`src/rtl/clock_divider_n_if.sv`:
```
// Control/status bundle for clock_divider_n: run/load controls in, divided clock and pulses out.
interface clock_divider_n_if #(
   parameter int WIDTH = 8
);
   logic             enable;
   logic             load;
   logic [WIDTH-1:0] div_ratio;
   logic [WIDTH-1:0] high_cnt;
   logic             clockout;
   logic             tick;
   logic             ratio_ack;

   modport master (
      output enable, load, div_ratio, high_cnt,
      input  clockout, tick, ratio_ack
   );

   modport slave (
      input  enable, load, div_ratio, high_cnt,
      output clockout, tick, ratio_ack
   );
endinterface

```
`src/rtl/clock_divider_n.sv`:
```
// Programmable integer clock divider with double-buffered ratio/high time applied at period boundaries.
// Optional CLKDIV_ODD50_EN adds a negedge flop giving exact 50% duty for odd N with H == (N-1)/2.
module clock_divider_n #(
   parameter int WIDTH       = 8,
   parameter int DEFAULT_DIV = 4
) (
   input  logic              clockin,
   input  logic              reset,
   clock_divider_n_if.slave  bus
);
   typedef enum logic {IDLE, RUN} state_t;

   state_t           state_reg, state_next;
   logic [WIDTH-1:0] cnt_reg, cnt_next;
   logic [WIDTH-1:0] n_act_reg, n_act_next;
   logic [WIDTH-1:0] h_act_reg, h_act_next;
   logic [WIDTH-1:0] n_sh_reg, n_sh_next;
   logic [WIDTH-1:0] h_sh_reg, h_sh_next;
   logic             pending_reg, pending_next;
   logic             pos_reg, pos_next;
   logic             tick_reg, tick_next;
   logic             ack_reg, ack_next;
   logic [WIDTH-1:0] n_clamp, h_clamp;
   logic             boundary;

   always_comb begin
      n_clamp = (bus.div_ratio < WIDTH'(2)) ? WIDTH'(2) : bus.div_ratio;
      if (bus.high_cnt == '0)
         h_clamp = WIDTH'(1);
      else if (bus.high_cnt >= n_clamp)
         h_clamp = n_clamp - 1'b1;
      else
         h_clamp = bus.high_cnt;
   end

   always_comb begin
      state_next   = state_reg;
      cnt_next     = cnt_reg;
      n_act_next   = n_act_reg;
      h_act_next   = h_act_reg;
      n_sh_next    = n_sh_reg;
      h_sh_next    = h_sh_reg;
      pending_next = pending_reg;
      pos_next     = 1'b0;
      tick_next    = 1'b0;
      ack_next     = 1'b0;
      boundary     = 1'b0;

      if (bus.load) begin
         n_sh_next    = n_clamp;
         h_sh_next    = h_clamp;
         pending_next = 1'b1;
      end

      case (state_reg)
         IDLE: begin
            cnt_next = '0;
            if (bus.enable) begin
               state_next = RUN;
               boundary   = 1'b1;
            end
         end
         RUN: begin
            if (!bus.enable) begin
               state_next = IDLE;
               cnt_next   = '0;
            end else begin
               cnt_next = (cnt_reg == n_act_reg - 1'b1) ? '0 : cnt_reg + 1'b1;
               boundary = (cnt_next == '0);
            end
         end
         default: begin
            state_next = IDLE;
            cnt_next   = '0;
         end
      endcase

      // A load landing on the boundary edge bypasses the shadow and takes effect at once.
      if (boundary) begin
         if (bus.load) begin
            n_act_next   = n_clamp;
            h_act_next   = h_clamp;
            pending_next = 1'b0;
            ack_next     = 1'b1;
         end else if (pending_reg) begin
            n_act_next   = n_sh_reg;
            h_act_next   = h_sh_reg;
            pending_next = 1'b0;
            ack_next     = 1'b1;
         end
      end

      if (state_next == RUN) begin
         pos_next  = (cnt_next < h_act_next);
         tick_next = (cnt_next == '0);
      end
   end

   always_ff @(posedge clockin or negedge reset) begin
      if (!reset) begin
         state_reg   <= IDLE;
         cnt_reg     <= '0;
         n_act_reg   <= WIDTH'(DEFAULT_DIV);
         h_act_reg   <= WIDTH'(DEFAULT_DIV / 2);
         n_sh_reg    <= WIDTH'(DEFAULT_DIV);
         h_sh_reg    <= WIDTH'(DEFAULT_DIV / 2);
         pending_reg <= 1'b0;
         pos_reg     <= 1'b0;
         tick_reg    <= 1'b0;
         ack_reg     <= 1'b0;
      end else begin
         state_reg   <= state_next;
         cnt_reg     <= cnt_next;
         n_act_reg   <= n_act_next;
         h_act_reg   <= h_act_next;
         n_sh_reg    <= n_sh_next;
         h_sh_reg    <= h_sh_next;
         pending_reg <= pending_next;
         pos_reg     <= pos_next;
         tick_reg    <= tick_next;
         ack_reg     <= ack_next;
      end
   end

   assign bus.tick      = tick_reg;
   assign bus.ratio_ack = ack_reg;

`ifdef CLKDIV_ODD50_EN
   logic neg_reg;
   logic odd50_sel;

   always_ff @(negedge clockin or negedge reset) begin
      if (!reset)
         neg_reg <= 1'b0;
      else
         neg_reg <= pos_reg;
   end

   // For odd N, (N-1)/2 == N>>1; the half-cycle stretch only applies while running.
   assign odd50_sel    = n_act_reg[0] && (h_act_reg == (n_act_reg >> 1)) && (state_reg == RUN);
   assign bus.clockout = pos_reg | (neg_reg & odd50_sel);
`else
   assign bus.clockout = pos_reg;
`endif
endmodule

```
`src/flat_wrapper.sv`:
```
// flat-port wrapper written by rule: the top's interface ports become plain ports
module clock_divider_n_flat 
#(
   parameter int WIDTH       = 8,
   parameter int DEFAULT_DIV = 4
)
  (clockin, reset, bus_enable, bus_load, bus_div_ratio, bus_high_cnt, bus_clockout, bus_tick, bus_ratio_ack);
  clock_divider_n_if #(.WIDTH(WIDTH)) bus_i ();
  input  logic clockin;
  input  logic reset;
  input wire logic [$bits(bus_i.enable)-1:0] bus_enable;
  input wire logic [$bits(bus_i.load)-1:0] bus_load;
  input wire logic [$bits(bus_i.div_ratio)-1:0] bus_div_ratio;
  input wire logic [$bits(bus_i.high_cnt)-1:0] bus_high_cnt;
  output wire logic [$bits(bus_i.clockout)-1:0] bus_clockout;
  output wire logic [$bits(bus_i.tick)-1:0] bus_tick;
  output wire logic [$bits(bus_i.ratio_ack)-1:0] bus_ratio_ack;
  assign bus_i.enable = bus_enable;
  assign bus_i.load = bus_load;
  assign bus_i.div_ratio = bus_div_ratio;
  assign bus_i.high_cnt = bus_high_cnt;
  assign bus_clockout = bus_i.clockout;
  assign bus_tick = bus_i.tick;
  assign bus_ratio_ack = bus_i.ratio_ack;
  clock_divider_n #(.WIDTH(WIDTH), .DEFAULT_DIV(DEFAULT_DIV)) u_core (.clockin(clockin), .reset(reset), .bus(bus_i));
endmodule
```
`config.mk`:
```
export PLATFORM = ihp-sg13g2
export DESIGN_NAME = clock_divider_n_flat
export DESIGN_NICKNAME = d
export VERILOG_FILES = /design/src/rtl/clock_divider_n_if.sv /design/src/rtl/clock_divider_n.sv /design/src/flat_wrapper.sv
export SDC_FILE = /design/constraint.sdc
export NUM_CORES = 1
export LEC_CHECK = 0
export ABC_AREA = 1
export BUFFER_PORTS_ARGS = -buffer_cell sg13g2_buf_2
export CAP_MARGIN = 20
export CORE_UTILIZATION = 60
export CTS_CLUSTER_SIZE = 6
export DETAILED_ROUTE_END_ITERATION = 12
export PLACE_DENSITY = 0.84
export SYNTH_ARGS = -nofsm -noshare
export SYNTH_HDL_FRONTEND = slang
export SYNTH_SLANG_ARGS = --single-unit
export TNS_END_PERCENT = 30
```
`constraint.sdc`:
```
create_clock -name clockin -period 3.5 [get_ports clockin]
set_clock_uncertainty 0.15 [all_clocks]
set_input_delay 0.35 -clock clockin [delete_from_list [all_inputs] [get_ports clockin]]
set_output_delay 0.35 -clock clockin [all_outputs]
set_load 0.02 [all_outputs]
```
==> results of run 1 <==
-- metal layers --
metal | vias to the layer above | GRT usage (%) | routed length [µm]
Metal1 | 1252 | - | -
Metal2 | 1049 | 20.1 | 4330
Metal3 | 52 | 11.9 | 3670
Metal4 | 0 | 0 | 314
Metal5 | - | 0 | 0
-- logic make-up (layout without fill, tap and decap cells) --
| kind of cell | after synthesis | count (layout) | share of synthesized area, % |
|---|---|---|---|
| compound gates | 62 | 62 | 12.2 |
| xor+xnor | 11 | 11 | 3.29 |
| buf+inv | 54 | 97 | 6.51 |
| flops | 45 | 45 | 45.5 |
| mux | 4 | 4 | 1.50 |
| simple gates | 177 | 177 | 31.0 |
-- power by group through the flow --
stage / combinational (W) / sequential (W) / clock [W]
4_1_cts: 0.000186 / 0.000785 / 0.000217
3_3_place_gp: 0.000180 / 0.000792 / 0
6_report: 0.000188 / 0.000784 / 0.000213
3_5_place_dp: 0.000186 / 0.000793 / 0
2_1_floorplan: 0.000136 / 0.000786 / 0
5_1_grt: 0.000211 / 0.000789 / 0.000240
-- stage by stage --
step | total power (W) | utilization [%] | instances
finish | 0.00118 | 67.6 | 396
detailed placement | 0.000978 | 65.7 | 384
global placement | 0.000972 | 65.7 | 384
floorplan | 0.000922 | - | 353
global route | 0.00124 | 67.6 | 396
CTS | 0.00119 | 67.6 | 396
-- cell type report --
type | count | area (µm²) | area share [%]
Clock buffer | 9 | 131 | 2.49
Clock inverter | 3 | 16.3 | 0.311
Inverter | 48 | 263 | 5.01
Multi-Input combinational cell | 254 | 2330 | 44.3
Sequential cell | 45 | 2200 | 42.0
Timing Repair Buffer | 37 | 308 | 5.88
-- cell usage after synthesis --
master	n
nor2_1	32
a21o_1	2
buf_4	1
nand3_1	19
nand2b_1	4
nand2_2	13
and2_1	2
nor3_2	3
a21oi_1	25
nor2b_1	11
inv_1	47
inv_2	1
nor2_2	10
buf_1	4
a22oi_1	7
xor2_1	2
mux2_1	4
nand2b_2	1
o21ai_1	26
nand4_1	3
nor4_1	1
nor2b_2	1
nand2_1	70
a21oi_2	2
xnor2_1	9
nor3_1	7
buf_2	1
dfrbpq_1	45
-- path summary, 6_finish.rpt --
path / start / to / slack, ps
max: u_core.n_act_reg[1] / u_core.bus.clockout / 1360
min: bus_enable / u_core.state_reg / 100
max reg2reg: u_core.n_act_reg[1] / u_core.bus.clockout / 1360
min reg2reg: u_core.h_sh_reg[0] / u_core.h_sh_reg[0] / 150
max in group asynchronous: reset / u_core.h_act_reg[7] / 2490
min in group asynchronous: reset / u_core.cnt_reg[0] / 200
==> summary.md, run 1 <==
| Metric | Value |
|---|---|
| Outcome | finished clean |
| Combinational share of power | 15.8% |
| Mapped cell area | 4850 µm² |
| Core ar. | 7760 µm² |
| Nets | 415 |
| Vias in the first global route | 2353 |
| Area Overhead vs Synth | 8.31% |
| Worst path arrival time | 2110 ps |
| Clk Latency, worst-skew pair | 230 ps |
| Die footprint | 15600 µm² |
| WL/cell | 21.0 µm |
| CP Cell Sequence | nor2_2 > nand3_1 > nor2_2 > nand3_1 > nand3_1 > nand2_1 > nor2b_1 > nand2_1 > nand2b_2 > nand2_2 > buf_1 > nand2_1 > nor2b_1 > inv_1 > a21oi_1 > nand2_2 > nand2_2 > a21oi_2 |
| Fin crit share | 61.1% |
| Antenna cells | 0 |
| Max Cap Viol | 0 |
| Post_cts resized | 0 |
| Avg Synthesized Cell Area | 13.7 µm² |
| Synth Instances | 353 |
| Final hold viol count | 0 |
| Total GRT Usage | 7.74% |
| Die Y-Extent | 125 µm |
| Least-Margin Pin Slew | 248 ps |
| Post-synthesis sequential area ratio | 45.5% |
| Max-slew violations | 0 |
| N_taps | 0 |
| Via count | 2353 |
| First-pass GRT wire length | 13600 µm |
| Final worst slack | 1360 ps |
| Count of different cell masters after synthesis | 28 |
| Initial DRC Count | 110 |
| I/O Pins | 23 |
| TritonCTS clock tree | built |
| Postcts setup bufs | 0 |
| # setup viols final | 0 |
| Crit Path Class | flip-flop to flip-flop |
| Gr ovfl total | 0 |
| Rel. slew slack | 90.1% |
| Sequential share of power | 66.2% |
| Unrepaired setup endpoints after global routing | no |
| Initial antenna violation count | 0 |
| Worst Setup Start Kind | flip-flop |
| Post-synth net total | 373 |
| Dominant cell type by area after synthesis | dfrbpq_1 |
| Internal power | 0.000932 W |
| Crit path largest cell delay | 220 ps |
| Pleak | 180 nW |
| Number of vias per cell | 5.94 |
| Share of cells above drive strength 1 | 15.7% |
| Pwr dens | 226 nW/µm² |
| Post-synth top area share | 45.5% |
| Min cycle time layout | 2140 ps |
| Hold WS | 99.1 ps |
| IO Port Bufs | 22 |
| Clk buf depth | 2 |
| Fillers | 405 |
| WL final | 8320 µm |
| CP max stage cell | dfrbpq_1 |
| Post-DP HPWL | 6750 µm |
| Drt first pass iters | 4 |
| DRC errors left | 0 |
| Max Fanout on Critical Path | 7 |
| Net Sw Frac | 21.3% |
| Crit end category | flip-flop |
| Largest net degree at the start of global routing | 9 |
| Die width | 125 µm |
| Row cnt | 23 |
| Hold Path Depth | 1 |
| Crit-path leading delay family | simple AND/OR/NAND/NOR gates |
| Worst hold path class | input pin to flip-flop |
| Most frequent cells in the layout | nand2_1, inv_1, dfrbpq_1 |
| Clock power share | 18.0% |
| GP Congestion | 0.457 |
| Post-cts hold buffer count | 0 |
| CTS Buf Count | 9 |
| CTS clk-pin slew, worst paths | 50 ps |
| Commonest non-fill, non-tap cell in the layout | nand2_1 |
| Placed inst area | 5100 µm² |
| Critical path data required time | 3470 ps |
| Area contributors post-synth | dfrbpq_1, nand2_1, inv_1, o21ai_1, nor2_1 |
| YS warnings | 1 |
| P_sw | 0.000252 W |
| CTS Root Cell | buf_4 |
| Clk sinks | 45 |
| CP bufs+invs | 2 |
| Critical path depth | 18 |
| Peak supply drop | 1.80 mV |
| Yosys reg bits | 45 |
| R2R cell count | 18 |
| Max-fanout violation count | 0 |
| H-Tree Depth | 3 |
| Placement Setup Slack | 1290 ps |
| F_max | 468 MHz |
| Setup TNS | 0 ps |
| Finished Cell Area | 5250 µm² |
| Initial core utilization | 62.4% |
| Remaining antenna violation count | 0 |
No activity file was read; power rests on OpenSTA's default activity.
==> run 2, diff against run 1 <==
clock period = 2.2 ns   (was 3.5 ns; I/O delays follow)
==> run 2 against run 1 <==
First-iteration DRC count increased by 34%. Via count about the same. Flip-flop and latch count is the same. Highest routed layer is now Metal5. Total power rose by 59%. Critical path depth is 1 higher. Global-route usage is 0.13 points higher. Utilization increased by 0.77 points. Sequential share of layout area fell by 0.44 points. Final area up 1.1%. Maximum frequency rose by 5.7%. Routed wire length is 1.6% higher.
==> summary.md, run 2 (synthesized netlist as in run 1, its figures left out) <==
| Metric | Value |
|---|---|
| Hold Path Depth | 2 |
| Min cycle time layout | 2020 ps |
| R2R Path Start | u_core.n_act_reg[1] |
| Die width | 125 µm |
| Row cnt | 23 |
| Placed cell count | 384 |
| Outcome | finished clean |
| Initial DRC Count | 147 |
| Largest net degree at the start of global routing | 9 |
| Critical path data required time | 2150 ps |
| R2R cell count | 19 |
| F_max | 494 MHz |
| Worst hold path class | input pin to flip-flop |
| WL final | 8460 µm |
| Fillers | 387 |
| Fin crit share | 91.9% |
| R2R Path End | u_core.bus.clockout |
| Drt first pass iters | 4 |
| Antenna cells | 0 |
| Most frequent cells in the layout | nand2_1, inv_1, dfrbpq_1 |
| Clk buf depth | 2 |
| WL/cell | 21.0 µm |
| Commonest non-fill, non-tap cell in the layout | nand2_1 |
| Unrepaired setup endpoints after global routing | no |
| Worst Setup Start Kind | flip-flop |
| DRC errors left | 0 |
| Final core occ | 68.4% |
| Gr ovfl total | 0 |
| Crit Path Class | flip-flop to flip-flop |
| Least-Margin Pin Slew | 236 ps |
| Post-DP HPWL | 6910 µm |
| Clk sinks | 45 |
| Hold path start | bus_div_ratio[2] |
| Initial core utilization | 62.4% |
| Max Cap Viol | 0 |
| N_taps | 0 |
| Setup TNS | 0 ps |
| Final hold viol count | 0 |
| Placement Setup Slack | 104 ps |
| WHS Endpoint | u_core.n_sh_reg[2] |
| Area Overhead vs Synth | 9.55% |
| Die Y-Extent | 125 µm |
| I/O Pins | 23 |
| Remaining antenna violation count | 0 |
| Rel. slew slack | 90.6% |
| Max Fanout on Critical Path | 7 |
| CTS Root Cell | buf_4 |
| CTS Buf Count | 9 |
| H-Tree Depth | 3 |
| Peak supply drop | 3.59 mV |
| Nets | 421 |
| Total GRT Usage | 7.87% |
| # setup viols final | 0 |
| First-pass GRT wire length | 14000 µm |
| Number of vias per cell | 5.85 |
| Crit end category | flip-flop |
| Clk Latency, worst-skew pair | 230 ps |
| Via count | 2351 |
| Number of cells in the finished layout apart from fillers | 402 |
| Share of cells above drive strength 1 | 16.2% |
| IO Port Bufs | 22 |
| CTS clk-pin slew, worst paths | 50 ps |
| TritonCTS clock tree | built |
| Worst path arrival time | 1980 ps |
| Vias in the first global route | 2422 |
| GP Congestion | 0.488 |
| Max-fanout violation count | 0 |
| Pwr dens | 356 nW/µm² |
| Core ar. | 7760 µm² |
| Final worst slack | 178 ps |
| Max-slew violations | 0 |
| Initial antenna violation count | 0 |
| Pleak | 182 nW |
| Reg2Reg Setup Slack | 180 ps |
| Die footprint | 15600 µm² |
run 2: cell types whose count changed in the layout (fill, tap and decap cells not counted), sizes merged:
cell | before | now
buf | 46 | 51
dlygate4sd3 | 0 | 1
run 2: repair_timing:
action                     4_1_cts  5_1_grt
hold endpoints to repair         1        0
setup endpoints to repair        0        5
resized for setup                0        3
setup buffers                    0        5
hold buffers                     1        0
run 2: area by class of cell:
class | instances | area [µm²] | share of cell area [%]
Sequential cell | 45 | 2210 | 41.6
Multi-Input combinational cell | 254 | 2330 | 43.9
Clock inverter | 3 | 16.3 | 0.308
Inverter | 48 | 263 | 4.96
Timing Repair Buffer | 43 | 363 | 6.84
Clock buffer | 9 | 131 | 2.46
run 2: worst max path at each step:
stage / startpoint / endpoint / cells after the start
3_3_place_gp: bus_div_ratio[3] / u_core.bus.clockout / 14
2_1_floorplan: u_core.n_act_reg[1] / u_core.bus.clockout / 19
5_1_grt: u_core.n_act_reg[1] / u_core.bus.clockout / 20
4_1_cts: u_core.cnt_reg[0] / u_core.bus.clockout / 14
3_5_place_dp: bus_div_ratio[3] / u_core.bus.clockout / 14
6_report: u_core.n_act_reg[1] / u_core.bus.clockout / 19
run 2: stage by stage:
stage | total power (W) | instance area, µm² | hold WS, ps
6_report | 0.00189 | 5310 | 51.0
5_1_grt | 0.00197 | 5310 | 47.4
4_1_cts | 0.00189 | 5270 | 41.1
3_5_place_dp | 0.00156 | 5100 | 144
3_3_place_gp | 0.00155 | 5100 | 137
2_1_floorplan | 0.00147 | 4850 | 102
run 2: power breakdown:
| part | switching, W | internal (W) | total, W |
|---|---|---|---|
| sequential | 0.0000373 | 0.00121 | 0.00125 |
| combinational | 0.000189 | 0.000120 | 0.000309 |
| clock | 0.000177 | 0.000154 | 0.000332 |
| total | 0.000403 | 0.00149 | 0.00189 |
run 2: per-layer routing:
layer	track usage (%)	up-vias	part of all wire, %	wire length [µm]
Metal4	0	2	3.0	257
Metal5	0	-	0.047	4
Metal1	-	1263	-	-
Metal2	20.8	1028	56	4730
Metal3	11.8	58	41	3470
run 2: critical path: stages (launching register included):
cell,delay [ps]
dfrbpq_1,220
nor2_2,100
nand3_1,150
nor2_2,110
nand3_1,140
nand3_1,90
nand3_1,110
nor2_2,90
nor2_2,60
nor2_2,170
nand2_1,90
nand2_1,60
nand2_1,60
nand2_1,50
nand2_2,50
nand2_2,40
nand2_2,50
nand2_2,30
nand2_2,50
a21oi_2,50
==> run 3, diff against run 2 <==
--- a/config.mk
+++ b/config.mk
@@ -13,4 +13,5 @@
 export DETAILED_ROUTE_END_ITERATION = 12
 export PLACE_DENSITY = 0.84
+export SETUP_SLACK_MARGIN = 0.4
 export SYNTH_ARGS = -nofsm -noshare
 export SYNTH_HDL_FRONTEND = slang
--- a/constraint.sdc
+++ b/constraint.sdc
@@ -3,3 +3,3 @@
 set_input_delay 0.22 -clock clockin [delete_from_list [all_inputs] [get_ports clockin]]
 set_output_delay 0.22 -clock clockin [all_outputs]
-set_load 0.02 [all_outputs]
+set_load 0.05 [all_outputs]
==> run 3 against run 2 <==
Sequential power barely moved. Combinational power rose by 8.7%. Worst hold slack got worse by 0.64 ps. Register-to-register slack improved by 70 ps. Largest power group unchanged. Die area did not move. First-iteration DRC count fell by 9.5%. Clock-buffer cell count did not move. Via count rose by 3.2%. Non-clock buffer count rose by 13. Flip-flop and latch count did not move. Final cell count rose by 3.2%. Utilization rose by 2.1 points.
==> summary.md, run 3 (synthesized netlist as in run 1, its figures left out) <==
| Metric | Value |
|---|---|
| Via count | 2426 |
| Power Total | 0.00192 W |
| Pwr dens | 350 nW/µm² |
| Number of vias per cell | 5.85 |
| Drt first pass iters | 4 |
| Vias in the first global route | 2484 |
| Die width | 125 µm |
| GP Congestion | 0.488 |
| Sequential share of power | 65.2% |
| Gr ovfl total | 0 |
| Clock power share | 17.2% |
| R2R Path End | u_core.bus.clockout |
| Crit path from | u_core.n_act_reg[0] |
| Max-slew violations | 0 |
| Reg2Reg Setup Slack | 250 ps |
| P_sw | 0.000414 W |
| Max Cap Viol | 0 |
| Commonest non-fill, non-tap cell in the layout | nand2_1 |
| Placement Setup Slack | 104 ps |
| WL/cell | 21.1 µm |
| H-Tree Depth | 3 |
| Core ar. | 7760 µm² |
| First-pass GRT wire length | 14300 µm |
| Initial antenna violation count | 0 |
| Initial core utilization | 62.4% |
| Clk Latency, worst-skew pair | 230 ps |
| Final hold viol count | 0 |
| Post-DP HPWL | 6910 µm |
| Internal power | 0.00150 W |
| Initial DRC Count | 133 |
| Most frequent cells in the layout | nand2_1, inv_1, dfrbpq_1 |
| Final core occ | 70.5% |
| Row cnt | 23 |
| CTS clk-pin slew, worst paths | 40 ps |
| Fillers | 375 |
| Final worst slack | 248 ps |
| Outcome | finished clean |
| Nets | 434 |
| Clk sinks | 45 |
| Worst Setup Start Kind | flip-flop |
| Combinational share of power | 17.5% |
| Unrepaired setup endpoints after global routing | yes |
| Setup TNS | 0 ps |
| R2R cell count | 19 |
| Remaining antenna violation count | 0 |
| Antenna cells | 0 |
| Area Overhead vs Synth | 12.9% |
| Min cycle time layout | 1950 ps |
| Die Y-Extent | 125 µm |
| Critical path data required time | 2160 ps |
| Worst path arrival time | 1910 ps |
| Crit Path Class | flip-flop to flip-flop |
| Max Fanout on Critical Path | 7 |
| CTS Root Cell | buf_4 |
| Fin crit share | 88.7% |
| Reg area | 2210 µm² |
| R2R Path Start | u_core.n_act_reg[0] |
| Net Sw Frac | 21.6% |
| Max-fanout violation count | 0 |
| Crit path to | u_core.bus.clockout |
| Total GRT Usage | 8.02% |
| Largest net degree at the start of global routing | 9 |
| Pleak | 175 nW |
| Least-Margin Pin Slew | 234 ps |
| N_taps | 0 |
| IO Port Bufs | 22 |
| Crit end category | flip-flop |
| Multi-input gate area | 2340 µm² |
| CTS Buf Count | 9 |
| Hold Path Depth | 2 |
| Clk buf depth | 2 |
| Rel. slew slack | 90.7% |
| Die footprint | 15600 µm² |
| F_max | 512 MHz |
| Share of cells above drive strength 1 | 19.0% |
| I/O Pins | 23 |
| TritonCTS clock tree | built |
| Hold WS | 50.3 ps |
| Worst hold path class | input pin to flip-flop |
| Peak supply drop | 3.59 mV |
| WL final | 8770 µm |
| # setup viols final | 0 |
| DRC errors left | 0 |
==> run 3: changes by cell type in the layout (fill, tap and decap cells not counted), sizes merged <==
cell  change
buf      +13
==> run 3: worst max-delay path, stage by stage, from the launching register on <==
cell	delay [ps]
dfrbpq_2	200
nor2_2	70
nand3_1	130
nor2_2	110
nand3_1	140
nand3_1	90
nand3_1	110
nor2_2	90
nor2_2	60
nor2_2	150
nand2_1	110
nand2_2	50
nand2_1	50
nand2_1	50
nand2_2	50
nand2_2	40
nand2_2	50
nand2_2	30
nand2_2	50
a21oi_2	50
==> run 3: area by class of cell <==
type / instances / area share [%]
sequential: 45 / 40.5
multi-input combinational: 254 / 42.9
clock buffer: 9 / 2.39
timing repair buffer: 56 / 9.15
clock inverter: 3 / 0.299
inverter: 48 / 4.84
==> run 3: routing by layer <==
| layer | share of wire, % | GRT usage, % | up-vias | wire [µm] |
|---|---|---|---|---|
| Metal1 | - | - | 1288 | - |
| Metal2 | 57 | 21.3 | 1073 | 4980 |
| Metal3 | 40 | 12.0 | 61 | 3550 |
| Metal4 | 2.6 | 0 | 4 | 230 |
| Metal5 | 0.091 | 0 | - | 8 |
==> run 3: worst min path at each step <==
stage	startpoint	end	slack, ps
floorplan	bus_enable	u_core.state_reg	100
global placement	u_core.h_sh_reg[4]	u_core.h_sh_reg[4]	140
global route	bus_enable	u_core.bus.clockout	40
detailed placement	u_core.h_sh_reg[2]	u_core.h_sh_reg[2]	140
finish	bus_div_ratio[2]	u_core.n_sh_reg[2]	50
CTS	bus_div_ratio[2]	u_core.n_sh_reg[2]	40
==> run 3: per-stage QoR <==
| step | cells | cell area [µm²] |
|---|---|---|
| 2_1_floorplan | 353 | 4850 |
| 3_3_place_gp | 384 | 5100 |
| 3_5_place_dp | 384 | 5100 |
| 4_1_cts | 414 | 5410 |
| 5_1_grt | 415 | 5470 |
| 6_report | 415 | 5470 |
==> run 3: what timing repair did <==
action | CTS | global route
hold buffers | 1 | 0
setup buffers | 17 | 1
setup endpoints to repair | 13 | 15
resized for setup | 9 | 12
hold endpoints to repair | 1 | 0
pin swaps | 12 | 12
==> run 3: power groups by stage <==
| stage | clock [W] | combinational [W] | sequential, W |
|---|---|---|---|
| floorplan | 0 | 0.000217 | 0.00125 |
| global placement | 0 | 0.000293 | 0.00126 |
| detailed placement | 0 | 0.000305 | 0.00126 |
| CTS | 0.000335 | 0.000324 | 0.00125 |
| global route | 0.000368 | 0.000374 | 0.00126 |
| finish | 0.000331 | 0.000336 | 0.00125 |
